==> config.mk <==
export PLATFORM = asap7
export DESIGN_NAME = spi_adc_scan_sequencer_flat
export DESIGN_NICKNAME = d
export VERILOG_FILES = /design/src/rtl/spi_adc_scan_sequencer_pkg.sv /design/src/rtl/spi_adc_scan_sequencer_if.sv /design/src/rtl/spi_adc_scan_sequencer_scan_next_ch.sv /design/src/rtl/spi_adc_scan_sequencer.sv /design/src/flat_wrapper.sv
export SDC_FILE = /design/constraint.sdc
export NUM_CORES = 1
export LEC_CHECK = 0
export BUFFER_PORTS_ARGS = -buffer_cell BUFx2_ASAP7_75t_R
export CAP_MARGIN = 20
export CORE_UTILIZATION = 51
export CORNER = BC
export DETAILED_ROUTE_END_ITERATION = 8
export HOLD_SLACK_MARGIN = 12.0
export PLACE_DENSITY_LB_ADDON = 0.08
export SLEW_MARGIN = 10
export SYNTH_ARGS = -nofsm -noshare
export SYNTH_HDL_FRONTEND = slang
export SYNTH_SLANG_ARGS = --single-unit
==> constraint.sdc <==
# times in ps, capacitances in fF
create_clock -name clk -period 240 [get_ports clk]
set_input_delay 0 -clock clk [delete_from_list [all_inputs] [get_ports clk]]
set_output_delay 0 -clock clk [all_outputs]
set_load 1 [all_outputs]
==> src/rtl/spi_adc_scan_sequencer_pkg.sv <==
// Shared types and helpers for the SPI ADC scan sequencer.
package spi_scan_pkg;
  localparam int          CH_W       = 4;
  localparam int          SAMPLE_W   = 12;
  localparam logic [3:0]  CMD_PREFIX = 4'h1;

  typedef enum logic [2:0] {
    S_IDLE,
    S_SELECT,
    S_LAUNCH,
    S_WAIT,
    S_STORE,
    S_GAP
  } state_t;

  // ADC command word: prefix, channel, padding.
  function automatic logic [15:0] build_cmd(input logic [CH_W-1:0] ch);
    return {CMD_PREFIX, ch, 8'h00};
  endfunction
endpackage

==> src/rtl/spi_adc_scan_sequencer_if.sv <==
// SPI master side and result port of the scan sequencer.
interface spi_adc_scan_sequencer_if;
  import spi_scan_pkg::*;

  logic                spi_start;
  logic [15:0]         spi_cmd_data;
  logic [1:0]          spi_freq_control;
  logic                spi_rx_valid;
  logic [15:0]         spi_miso_data;
  logic                result_valid;
  logic                result_ready;
  logic [CH_W-1:0]     result_ch;
  logic [SAMPLE_W-1:0] result_data;

  modport master (
    output spi_start, spi_cmd_data, spi_freq_control,
    output result_valid, result_ch, result_data,
    input  spi_rx_valid, spi_miso_data, result_ready
  );

  modport slave (
    input  spi_start, spi_cmd_data, spi_freq_control,
    input  result_valid, result_ch, result_data,
    output spi_rx_valid, spi_miso_data, result_ready
  );
endinterface

==> src/rtl/spi_adc_scan_sequencer_scan_next_ch.sv <==
// Picks the first set mask bit at or after ptr, wrapping at NUM_CH.
module scan_next_ch
  import spi_scan_pkg::*;
#(
  parameter int NUM_CH = 8
) (
  input  logic [15:0]     mask,
  input  logic [CH_W-1:0] ptr,
  output logic            found,
  output logic [CH_W-1:0] ch
);
  logic [4:0] idx;

  // Walk offsets from far to near so the nearest set bit is assigned last and wins.
  always_comb begin
    found = 1'b0;
    ch    = '0;
    idx   = '0;
    for (int i = NUM_CH - 1; i >= 0; i--) begin
      idx = {1'b0, ptr} + 5'(i);
      if (idx >= 5'(NUM_CH)) idx = idx - 5'(NUM_CH);
      if (mask[idx[3:0]]) begin
        found = 1'b1;
        ch    = idx[3:0];
      end
    end
  end
endmodule

==> src/rtl/spi_adc_scan_sequencer.sv <==
// Round-robin ADC channel scanner driving an SPI master and presenting
// {channel, sample} results on a valid/ready port.
module spi_adc_scan_sequencer
  import spi_scan_pkg::*;
#(
  parameter int NUM_CH     = 8,
  parameter int GAP_CYCLES = 500,
  parameter int TIMEOUT    = 4096
) (
  input  logic                          clk,
  input  logic                          reset,
  input  logic                          enable,
  input  logic [15:0]                   ch_mask,
  input  logic [1:0]                    freq_sel,
  input  logic                          clr_err,
  spi_adc_scan_sequencer_if.master      bus,
  output logic                          busy,
  output logic                          err_timeout,
  output logic                          err_echo,
  output logic                          err_overrun
);
  localparam int CNT_MAX = (TIMEOUT > GAP_CYCLES) ? TIMEOUT : GAP_CYCLES;
  localparam int CNT_W   = $clog2(CNT_MAX + 1);

  state_t              state_q, state_d;
  logic [CH_W-1:0]     ptr_q, sel_ch_q, ch_q;
  logic [15:0]         cmd_q, rx_q;
  logic [1:0]          freq_q;
  logic                start_q;
  logic [CNT_W-1:0]    cnt_q;
  logic                rvalid_q;
  logic [CH_W-1:0]     rch_q;
  logic [SAMPLE_W-1:0] rdata_q;

  logic [15:0]         valid_mask, mask_eff;
  logic                nxt_found;
  logic [CH_W-1:0]     nxt_ch;
  logic                timeout_hit, gap_done, echo_bad, store_load, store_drop;

  // Mask bits beyond the configured channel count never participate.
  always_comb begin
    valid_mask = '0;
    for (int i = 0; i < 16; i++) valid_mask[i] = (i < NUM_CH);
  end
  assign mask_eff = ch_mask & valid_mask;

  scan_next_ch #(.NUM_CH(NUM_CH)) u_next (
    .mask  (mask_eff),
    .ptr   (ptr_q),
    .found (nxt_found),
    .ch    (nxt_ch)
  );

  // A reply arriving on the last allowed cycle still counts as a reply.
  assign timeout_hit = (state_q == S_WAIT) && !bus.spi_rx_valid &&
                       (cnt_q == CNT_W'(TIMEOUT - 1));
  assign gap_done    = (state_q == S_GAP) && (cnt_q == CNT_W'(GAP_CYCLES - 1));
  assign echo_bad    = (state_q == S_STORE) && (rx_q[15:12] != ch_q);
  assign store_load  = (state_q == S_STORE) && (!rvalid_q || bus.result_ready);
  assign store_drop  = (state_q == S_STORE) && rvalid_q && !bus.result_ready;

  // State register.
  always_ff @(posedge clk or posedge reset) begin
    if (reset) state_q <= S_IDLE;
    else       state_q <= state_d;
  end

  // Next-state logic.
  always_comb begin
    state_d = state_q;
    case (state_q)
      S_IDLE:   if (enable && (mask_eff != '0)) state_d = S_SELECT;
      S_SELECT: state_d = nxt_found ? S_LAUNCH : S_IDLE;
      S_LAUNCH: state_d = S_WAIT;
      S_WAIT:   if (bus.spi_rx_valid) state_d = S_STORE;
                else if (timeout_hit) state_d = S_GAP;
      S_STORE:  state_d = S_GAP;
      S_GAP:    if (gap_done) state_d = enable ? S_SELECT : S_IDLE;
      default:  state_d = S_IDLE;
    endcase
  end

  // Frame datapath: channel pick, command/frequency latch, shared cycle counter.
  // start is registered so it appears together with the freshly latched command.
  always_ff @(posedge clk or posedge reset) begin
    if (reset) begin
      ptr_q    <= '0;
      sel_ch_q <= '0;
      ch_q     <= '0;
      cmd_q    <= '0;
      freq_q   <= '0;
      start_q  <= 1'b0;
      cnt_q    <= '0;
      rx_q     <= '0;
    end else begin
      start_q <= (state_q == S_LAUNCH);
      case (state_q)
        S_SELECT: sel_ch_q <= nxt_ch;
        S_LAUNCH: begin
          ch_q   <= sel_ch_q;
          cmd_q  <= build_cmd(sel_ch_q);
          freq_q <= freq_sel;
          cnt_q  <= '0;
        end
        S_WAIT: begin
          if (bus.spi_rx_valid) begin
            rx_q  <= bus.spi_miso_data;
            cnt_q <= '0;
          end else if (timeout_hit) begin
            cnt_q <= '0;
          end else begin
            cnt_q <= cnt_q + 1'b1;
          end
        end
        S_STORE: begin
          ptr_q <= (ch_q == CH_W'(NUM_CH - 1)) ? '0 : ch_q + 1'b1;
          cnt_q <= '0;
        end
        S_GAP:   cnt_q <= cnt_q + 1'b1;
        default: ;
      endcase
    end
  end

  // Result register: loads on STORE when free or draining, else holds old data.
  always_ff @(posedge clk or posedge reset) begin
    if (reset) begin
      rvalid_q <= 1'b0;
      rch_q    <= '0;
      rdata_q  <= '0;
    end else if (store_load) begin
      rvalid_q <= 1'b1;
      rch_q    <= ch_q;
      rdata_q  <= rx_q[SAMPLE_W-1:0];
    end else if (rvalid_q && bus.result_ready) begin
      rvalid_q <= 1'b0;
    end
  end

  // Sticky error flags; a new event beats a simultaneous clear.
  always_ff @(posedge clk or posedge reset) begin
    if (reset) begin
      err_timeout <= 1'b0;
      err_echo    <= 1'b0;
      err_overrun <= 1'b0;
    end else begin
      err_timeout <= timeout_hit | (err_timeout & ~clr_err);
      err_echo    <= echo_bad    | (err_echo    & ~clr_err);
      err_overrun <= store_drop  | (err_overrun & ~clr_err);
    end
  end

  assign busy                 = (state_q != S_IDLE);
  assign bus.spi_start        = start_q;
  assign bus.spi_cmd_data     = cmd_q;
  assign bus.spi_freq_control = freq_q;
  assign bus.result_valid     = rvalid_q;
  assign bus.result_ch        = rch_q;
  assign bus.result_data      = rdata_q;
endmodule

==> src/flat_wrapper.sv <==
// flat-port wrapper written by rule: the top's interface ports become plain ports
module spi_adc_scan_sequencer_flat import spi_scan_pkg::*;
#(
  parameter int NUM_CH     = 8,
  parameter int GAP_CYCLES = 500,
  parameter int TIMEOUT    = 4096
)
  (clk, reset, enable, ch_mask, freq_sel, clr_err, busy, err_timeout, err_echo, err_overrun, bus_spi_start, bus_spi_cmd_data, bus_spi_freq_control, bus_result_valid, bus_result_ch, bus_result_data, bus_spi_rx_valid, bus_spi_miso_data, bus_result_ready);
  spi_adc_scan_sequencer_if bus_i ();
  input  logic clk;
  input  logic reset;
  input  logic enable;
  input  logic [15:0] ch_mask;
  input  logic [1:0] freq_sel;
  input  logic clr_err;
  output logic busy;
  output logic err_timeout;
  output logic err_echo;
  output logic err_overrun;
  output wire logic [$bits(bus_i.spi_start)-1:0] bus_spi_start;
  output wire logic [$bits(bus_i.spi_cmd_data)-1:0] bus_spi_cmd_data;
  output wire logic [$bits(bus_i.spi_freq_control)-1:0] bus_spi_freq_control;
  output wire logic [$bits(bus_i.result_valid)-1:0] bus_result_valid;
  output wire logic [$bits(bus_i.result_ch)-1:0] bus_result_ch;
  output wire logic [$bits(bus_i.result_data)-1:0] bus_result_data;
  input wire logic [$bits(bus_i.spi_rx_valid)-1:0] bus_spi_rx_valid;
  input wire logic [$bits(bus_i.spi_miso_data)-1:0] bus_spi_miso_data;
  input wire logic [$bits(bus_i.result_ready)-1:0] bus_result_ready;
  assign bus_spi_start = bus_i.spi_start;
  assign bus_spi_cmd_data = bus_i.spi_cmd_data;
  assign bus_spi_freq_control = bus_i.spi_freq_control;
  assign bus_result_valid = bus_i.result_valid;
  assign bus_result_ch = bus_i.result_ch;
  assign bus_result_data = bus_i.result_data;
  assign bus_i.spi_rx_valid = bus_spi_rx_valid;
  assign bus_i.spi_miso_data = bus_spi_miso_data;
  assign bus_i.result_ready = bus_result_ready;
  spi_adc_scan_sequencer #(.NUM_CH(NUM_CH), .GAP_CYCLES(GAP_CYCLES), .TIMEOUT(TIMEOUT)) u_core (.clk(clk), .reset(reset), .enable(enable), .ch_mask(ch_mask), .freq_sel(freq_sel), .clr_err(clr_err), .bus(bus_i), .busy(busy), .err_timeout(err_timeout), .err_echo(err_echo), .err_overrun(err_overrun));
endmodule
==> metrics.txt, run 1 <==
PortBufs 58; largest net degree at the start of global routing 65; CP Data Required Time 271 ps; vias in the first global route 4455; Top Ports 80; later-pin clock latency in the skew report 46 ps; commonest non-fill, non-tap cell in the layout BUFx2; Fmax achieved 4001 MHz; Pwr Density 37290 mW/mm^2; fillers 574; final net count 695; clock tree buffer depth 2; status complete, but fails checks; commonest cells after routing, fill and taps aside BUFx2, DFFASRHQNx1, TIEHIx1; clock buffer count from CTS 9; Net Sw Frac 36.90%; setup tns final -19.37 ps; pre-CTS WS -7.004 ps; design area 74.88 um^2; Crit Path Class reg -> reg; Hold Violations, Final 0; row count 37; # Max-Cap Violations 0; post-synthesis register bit count 64; M3 routed WL 627 um; failing checks setup timing; Slew Limit Headroom 50.78%; Slew Viols, Final 0; Initial DRT Pass Iterations 4; DP Area 64.90 um^2; fin worst setup slack -9.920 ps; Reg clk slew, reported paths 24 ps; Worst Skew 4.365 ps; Tot GR Track Use 9.620%; Crit. End Element flip-flop; routed via count 4474; static leakage 40.03 nW; sw power 0.001030 W; Mapped Cells 399; Final min period 249.9 ps; Die ar. 152.0 um^2; Final ANT Viol Nets 0; WL final 1.162 mm; share of cells above drive strength 1 47.73%; Vias/cell 6.095; Hold Crit Class in -> async; period utilization 104.1%; first-pass GRT wire length 1.923 mm; RSZ-0062 raised after global routing true; combinational share of power 62.7%; clk sinks 64; r2r setup slk -10 ps; WL M2 385 um; Post-Syn Area per Cell 0.1364 um^2; # setup viols final 2; CTS tree done; Yosys cell types 31; sequential area share after synthesis 44.59%; Max VDD drop 11.23 mV; Antenna diodes 0; R2R depth 9; core footprint 102.5 um^2; CP max FO 12; routability cong. 0.5342; Finished Layout Cells 734; Syn-to-layout area delta 37.62%; Flop pwr share 25.2%; routed wl M4 97 um; DRC Markers 0; Yosys Warn Count 1; RR Endpoint u_core.sel_ch_q[2]; Mapped Area 54.41 um^2; Least-Margin Pin Slew 157.5 ps; Startpoint Class flip-flop; Cells after DPL 611; die width 12.33 um; wire per inst 1.583 um; DPL Wire Length 769.7 um; Int Pwr 0.001762 W; Crit path arrival time 281 ps; initial detailed-routing violation count 117; CTS H-tree depth 3; hold slack 10.29 ps; CTS root buffer BUFx2; initial core utilization 53.09%; worst r2r src u_core.ptr_q[1]; Remaining Overflow, GRT 0; clock share of power 12.0%; die height 12.33 um
[per-layer routing]
layer  track usage (%)  share of wire, %  vias up
M1                   -                 -     1760
M2               18.97                33     2394
M3               22.10                54      256
M4               2.089               8.3       64
M5               3.554               4.5        0
M6                   0                 0        0
M7                   0                 0        -
[power by group through the flow]
| stage | combinational [W] | clock, W | sequential, W |
|---|---|---|---|
| 5_1_grt | 0.00182 | 0.000352 | 0.000713 |
| 3_5_place_dp | 0.00157 | 0 | 0.000714 |
| 6_report | 0.00175 | 0.000336 | 0.000704 |
| 2_1_floorplan | 0.00126 | 0 | 0.000713 |
| 4_1_cts | 0.00173 | 0.000338 | 0.000704 |
| 3_3_place_gp | 0.00156 | 0 | 0.000712 |
[flip-flops by register name (all words and copies together), names as in the netlist, 2 cells and up]
name,cells
u_core.cnt_q,13
u_core.ch_q,3
u_core.bus.result_data,12
u_core.bus.result_ch,3
u_core.bus.spi_freq_control,2
u_core.sel_ch_q,3
u_core.rx_q,16
u_core.ptr_q,3
u_core.state_q,3
[final cells by class]
cell class	instances	area, um^2	area share [%]
multi-input cells	249	25.41	33.94
flip-flops and latches	64	24.26	32.40
clock inverters	2	0.1750	0.2336
clock buffers	14	1.764	2.356
well taps	74	2.158	2.882
inverters	56	2.479	3.310
tie cells	77	3.368	4.498
repair buffers	198	15.27	20.39
[critical path: stages, from the launching register on]
cell         delay [ps]
DFFASRHQNx1          52
BUFx6f               21
NAND2x1               9
OA211x2              27
OA33x2               29
OA33x2               25
OA211x2              22
OA21x2               16
OA211x2              22
OAI22x1              11
[how the worst max path moves through the flow]
stage	startpoint	to	cells past startpoint	slack [ps]
after floorplan	u_core.ptr_q[0]	u_core.sel_ch_q[1]	8	-8
after global placement	u_core.ptr_q[1]	u_core.sel_ch_q[2]	9	-5
after detailed placement	u_core.ptr_q[1]	u_core.sel_ch_q[2]	9	-7
after CTS	u_core.ptr_q[1]	u_core.sel_ch_q[2]	9	-9
after global routing	u_core.ptr_q[1]	u_core.sel_ch_q[2]	9	-15
final	u_core.ptr_q[1]	u_core.sel_ch_q[2]	9	-10
[cell usage after synthesis]
library cell | number | area (um^2)
AOI211x1 | 3 | 0.5249
XOR2x2 | 3 | 0.4811
OA33x2 | 2 | 0.2916
DFFASRHQNx1 | 64 | 24.26
AO21x1 | 16 | 1.400
OA211x2 | 19 | 2.216
INVx2 | 1 | 0.05832
TIEHIx1 | 1 | 0.04374
OAI21x1 | 2 | 0.2333
AND4x1 | 4 | 0.4082
AOI21x1 | 4 | 0.4666
OR4x1 | 7 | 0.7144
OR3x1 | 23 | 2.012
INVx1 | 55 | 2.406
OR2x2 | 11 | 0.9623
AO211x2 | 1 | 0.2333
TIELOx1 | 1 | 0.04374
NOR2x1 | 6 | 0.5249
OA21x2 | 45 | 4.593
NOR3x1 | 2 | 0.3208
OA31x2 | 1 | 0.2187
OR3x2 | 1 | 0.1021
AND3x1 | 19 | 1.662
BUFx6f | 3 | 0.4374
NAND2x1 | 58 | 5.074
AND2x2 | 5 | 0.4374
AO32x1 | 3 | 0.3499
OR5x1 | 2 | 0.2333
OAI22x1 | 3 | 0.4374
BUFx2 | 25 | 1.823
XNOR2x2 | 9 | 1.443
[logic make-up after synthesis]
family                 synth area share (%)
other                                0.1608
AO/OA/AOI/OAI                         20.15
AND/OR/NAND/NOR                       22.88
buffers and inverters                 8.682
XOR/XNOR                              3.537
flip-flops                            44.59
[timing repair]
item	in CTS	in global routing
hold buffers	99	1
setup buffers	5	1
hold endpoints to repair	104	1
resized for setup	1	2
setup endpoints to repair	2	4
pin swaps	2	9
cloned	1	0
[metrics by stage]
stage          utilization, %  power, W
2_1_floorplan               -  0.001978
3_3_place_gp            63.31  0.002276
3_5_place_dp            63.31  0.002289
4_1_cts                 72.86  0.002771
5_1_grt                 73.06  0.002885
6_report                73.06  0.002792
No activity file was read; power rests on OpenSTA's default activity.
==> inputs of run 2 (changes only) <==
CORE_UTILIZATION = 61   (was 51)
clock period = 290 ps   (was 240 ps; I/O delays follow)
==> metrics.txt, run 2 (synthesized netlist as in run 1, its figures left out) <==
most frequent CP cell OA21x2; Reg clk slew, reported paths 26 ps (+2 ps); DRC Markers 0 (unchanged); first-pass GRT wire length 1.873 mm (-2.6%); DP Area 62.24 um^2 (-4.1%); largest net degree at the start of global routing 65 (unchanged); vias in the first global route 4198 (-5.8%); # Max-Cap Violations 0 (unchanged); Worst Path Buf+Inv 1 (unchanged); Worst Skew 4.530 ps (+0.1649 ps); clk sinks 64 (unchanged); R2R depth 9 (unchanged); CTS tree done; Hold Crit Class in -> reg; die height 11.44 um (-7.2%); Least-Margin Pin Slew 210.7 ps (+53.20 ps); PortBufs 58 (unchanged); Max VDD drop 8.350 mV (-26%); Final ANT Viol Nets 0 (unchanged); commonest cells after routing, fill and taps aside BUFx2, DFFASRHQNx1, TIEHIx1; fin worst setup slack 19.07 ps (+28.99 ps); CTS H-tree depth 3 (unchanged); WL M2 378 um (-1.8%); routed via count 4510 (+0.80%); CTS root buffer BUFx2; period utilization 93.43% (-11 points); Remaining Overflow, GRT 0 (unchanged); Slew Viols, Final 0 (unchanged); max FFs per register 16 (unchanged); Crit path arrival time 313 ps (+31 ps); Die ar. 131.0 um^2 (-14%); initial detailed-routing violation count 112 (-4.3%); CP max FO 31 (+19); wire per inst 1.678 um (+6.0%); M3 routed WL 625 um (-0.32%); Crit Path Class reg -> reg; Crit-path slowest cell DFFASRHQNx1; GR Layer Usage M4 3.126% (+1.0 points); max incr delay on CP 46 ps (-6 ps); Hold Violations, Final 0 (unchanged); Startpoint Class flip-flop; Top Ports 80 (unchanged); static leakage 36.60 nW (-8.6%); # setup viols final 0 (-2); crit-path leading delay family simple AND/OR/NAND/NOR gates; GR M2 Demand/Resource 22.55% (+3.6 points); pre-CTS WS 25.97 ps (+32.97 ps); commonest non-fill, non-tap cell in the layout BUFx2; die width 11.44 um (-7.2%); Crit. End Element flip-flop; CP Data Required Time 332 ps (+60 ps); setup tns final 0 ps (+19.37 ps); share of cells above drive strength 1 44.92% (-2.8 points); M3 GRT Util 22.76% (+0.66 points); RSZ-0062 raised after global routing false; critical-path cell list BUFx6f > NAND2x1 > XNOR2x2 > OR3x2 > AO21x1 > OA211x2 > OA21x2 > OR5x1 > OA21x2; later-pin clock latency in the skew report 46 ps (about the same); core footprint 86.26 um^2 (-16%); routability cong. 0.5371 (+0.54%); Slew Limit Headroom 34.15% (-17 points); final net count 665 (-4.3%); WL final 1.171 mm (+0.77%); cts repair resizes 0 (-1); clock tree buffer depth 2 (unchanged); row count 34 (-8.1%); DPL Wire Length 724.7 um (-5.8%); design area 71.34 um^2 (-4.7%); Final min period 270.9 ps (+21.01 ps); instance count on the critical path 9 (unchanged); Largest Register u_core.rx_q; Tot GR Track Use 10.68% (+1.1 points); Fmax achieved 3691 MHz (-7.8%); Vias/cell 6.461 (+6.0%); status finished, final reports clean; Pwr Density 29600 mW/mm^2 (-21%); CTS Hold Bufs 95 (-4.0%); Initial DRT Pass Iterations 4 (unchanged); hold depth 6; routed wl M4 124 um (+28%); clock buffer count from CTS 9 (unchanged); initial core utilization 63.08% (+10 points); setup bufs post-CTS 0 (-5); GRT busiest layer M3; Syn-to-layout area delta 31.11%; Antenna diodes 0 (unchanged)
-- run 2: cell count changes in the layout (fill, tap and decap cells not counted), moves of 2 or more --
cell and change:
BUFx12 -3, BUFx2 +3, BUFx3 -29, BUFx6f -3
INVx4 -2, INVx5 +3, INVx3 +2
-- run 2: report_power, final --
part / internal [W] / total [W] / switching [W]
registers: 0.000493 / 0.000605 / 0.000112
logic: 0.000685 / 0.00128 / 0.000595
clock network: 0.0000926 / 0.000227 / 0.000134
total: 0.00127 / 0.00211 / 0.000840
-- run 2: worst reg2reg max path, stage delays in order (launching register included) --
cell and delay, ps:
DFFASRHQNx1 46, BUFx6f 22, NAND2x1 33, XNOR2x2 33, OR3x2 29, AO21x1 17, OA211x2 25, OA21x2 17
OR5x1 30, OA21x2 17
-- run 2: worst paths after layout --
check,from,to,slack (ps)
max in group asynchronous,reset,u_core.bus.result_ch[0],225
worst max register to register,u_core.ptr_q[1],u_core.sel_ch_q[1],19
worst min register to register,u_core.bus.spi_cmd_data[12],u_core.bus.spi_cmd_data[12],38
worst min-delay path,bus_spi_miso_data[15],u_core.rx_q[15],13
worst max-delay path,u_core.ptr_q[1],u_core.sel_ch_q[1],19
min in group asynchronous,reset,u_core.cnt_q[1],18
-- run 2: stage by stage --
step | total power [W] | instances | hold slack (ps) | util [%]
after detailed placement | 0.001780 | 578 | 11.87 | 72.16
after global routing | 0.002177 | 698 | 11.74 | 82.71
after floorplan | 0.001637 | 474 | -5.893 | -
after CTS | 0.002082 | 689 | 12.03 | 81.95
after global placement | 0.001763 | 578 | 12.04 | 72.16
final | 0.002111 | 698 | 12.97 | 82.71
-- run 2: layout make-up --
cell class | count | area [um^2]
Clock buffer | 11 | 1.064
Clock inverter | 5 | 0.4520
Fill cell | 370 | 14.92
Inverter | 56 | 2.479
Multi-Input combinational cell | 249 | 25.34
Sequential cell | 64 | 24.26
Tap cell | 68 | 1.983
Tie cell | 77 | 3.368
Timing Repair Buffer | 168 | 12.39
-- run 2: routing by layer --
layer / up-vias / share of wire [%]
M1: 1700 / -
M2: 2420 / 32
M3: 336 / 53
M4: 54 / 11
M5: 0 / 3.7
M6: 0 / 0
M7: - / 0
==> inputs of run 3 (changes only) <==
BUFFER_PORTS_ARGS = unset   (was -buffer_cell BUFx2_ASAP7_75t_R)
CORE_UTILIZATION = 65   (was 61)
DONT_BUFFER_PORTS = 1   (was unset)
==> metrics.txt, run 3 (synthesized netlist as in run 1, its figures left out) <==
Pwr Density 31480 mW/mm^2 (+6.4%); Startpoint Class flip-flop; fillers 318 (-14%); status finished, final reports clean; Crit path arrival time 321 ps (+8 ps); setup tns final 0 ps (unchanged); M3 routed WL 701 um (+12%); period utilization 97.94% (+4.5 points); later-pin clock latency in the skew report 48 ps (+2 ps); clk sinks 64 (unchanged); Crit Path Class reg -> reg; Tot GR Track Use 12.11% (+1.4 points); vias in the first global route 4123 (-1.8%); Fmax achieved 3521 MHz (-4.6%); Top Ports 80 (unchanged); routed wl M4 188 um (+52%); Hold Crit Class in -> reg; initial detailed-routing violation count 160 (+43%); Syn-to-layout area delta 28.83%; core footprint 80.83 um^2 (-6.3%); critical-path cell list BUFx6f > NAND2x1 > OA211x2 > OA33x2 > OA33x2 > OA211x2 > OA21x2 > OA211x2 > OAI22x1 > BUFx2; Worst Setup SP u_core.ptr_q[1]; Antenna diodes 0 (unchanged); Slew Viols, Final 0 (unchanged); clock buffer count from CTS 9 (unchanged); Crit. End Element flip-flop; wire per inst 1.962 um (+17%); r2r setup slk 6 ps (-13 ps); Hold Violations, Final 0 (unchanged); most frequent CP cell OA211x2; design area 70.10 um^2 (-1.7%); CTS H-tree depth 3 (unchanged); Max VDD drop 7.637 mV (-8.5%); routed via count 4567 (+1.3%); row count 33 (-2.9%); setup bufs post-CTS 0 (unchanged); Die ar. 124.3 um^2 (-5.1%); Largest Register u_core.rx_q; commonest cells after routing, fill and taps aside BUFx2, DFFASRHQNx1, TIEHIx1; Vias/cell 6.746 (+4.4%); Initial DRT Pass Iterations 3 (-1); Least-Margin Pin Slew 200.2 ps (-10.54 ps); hold slack 12.64 ps (-0.3225 ps); uppermost layer routed M5; share of cells above drive strength 1 43.21% (-1.7 points); DP Area 58.22 um^2 (-6.5%); DPL Wire Length 734 um (+1.3%); CP endpoint u_core.sel_ch_q[2]; die height 11.15 um (-2.6%); RR Endpoint u_core.sel_ch_q[2]; Remaining Overflow, GRT 0 (unchanged); max incr delay on CP 64 ps (+18 ps); PortBufs 0 (-100%); static leakage 35.96 nW (-1.8%); Worst Skew 5.185 ps (+0.6555 ps); largest net degree at the start of global routing 65 (unchanged); Slew Limit Headroom 37.44% (+3.3 points); CP Data Required Time 327 ps (-5 ps); DRC Markers 0 (unchanged); die width 11.15 um (-2.6%); worst r2r src u_core.ptr_q[1]; first-pass GRT wire length 1.926 mm (+2.8%); WL final 1.328 mm (+13%); RSZ-0062 raised after global routing false; CP max FO 22 (-29%); CTS root buffer BUFx2; # Max-Cap Violations 0 (unchanged); initial core utilization 67.32% (+4.2 points); routability cong. 0.5315 (-1.0%); final net count 646 (-2.9%); commonest non-fill, non-tap cell in the layout BUFx2; Final ANT Viol Nets 0 (unchanged); R2R depth 10 (+1); Crit-path slowest cell DFFASRHQNx1; max FFs per register 16 (unchanged); CTS tree done; Final min period 284.0 ps (+13.09 ps); clock tree buffer depth 2 (unchanged); Reg clk slew, reported paths 27 ps (about the same); WL M2 388 um (+2.6%); # setup viols final 0 (unchanged)
run 3: cell count changes in the layout (fill, tap and decap cells not counted), sizes merged:
cell     change
CKINVDC      +1
BUF         -20
run 3: how the worst min path moves through the flow:
stage	from	slack, ps	depth (start not counted)	end
2_1_floorplan	clr_err	-6	1	u_core.err_echo
4_1_cts	bus_spi_miso_data[9]	-24	3	u_core.rx_q[9]
6_report	ch_mask[5]	13	6	u_core.sel_ch_q[2]
3_5_place_dp	clr_err	-5	1	u_core.err_echo
5_1_grt	ch_mask[5]	13	6	u_core.sel_ch_q[2]
3_3_place_gp	clr_err	-5	1	u_core.err_echo
run 3: per-layer routing:
metal / up-vias / global-route usage [%]
M1: 1662 / -
M2: 2416 / 25.22
M3: 430 / 26.30
M4: 59 / 3.788
M5: 0 / 3.528
M6: 0 / 0
M7: - / 0
run 3: repair_timing:
action	in CTS	in global routing
endpoints found under the setup margin	0	0
hold endpoints to repair	108	12
hold buffers	108	32
resized for setup	0	0
run 3: power by group:
group / switching (W) / internal (W) / total [W]
Sequential: 0.000121 / 0.000493 / 0.000614
Combinational: 0.000632 / 0.000734 / 0.00137
Clock: 0.000145 / 0.0000815 / 0.000226
Total: 0.000898 / 0.00131 / 0.00221
run 3: critical path, delay by kind of cell, from the launching register on:
kind	cells	cell delay, ps
buffers and inverters	2	42
flip-flops	1	64
AO/OA/AOI/OAI	7	156
AND/OR/NAND/NOR	1	9
run 3: final cells by class:
class                   count  area (um^2)  share of cell area, %
clock buffers              10       0.8894                  1.269
clock inverters             6       0.7873                  1.123
inverters                  56        2.479                  3.536
multi-input cells         249        25.34                  36.15
flip-flops and latches     64        24.26                  34.61
well taps                  66        1.925                  2.745
tie cells                  77        3.368                  4.804
repair buffers            149        11.05                  15.77
run 3: metrics by stage:
stage	std cells	setup slack, ps	utilization [%]	power, W
after global placement	521	25.67	72.02	0.001707
after global routing	677	0.6451	86.72	0.002265
after detailed placement	521	26.03	72.02	0.001720
after CTS	645	10.20	83.84	0.002103
final	677	5.980	86.72	0.002207
after floorplan	474	41.75	-	0.001637
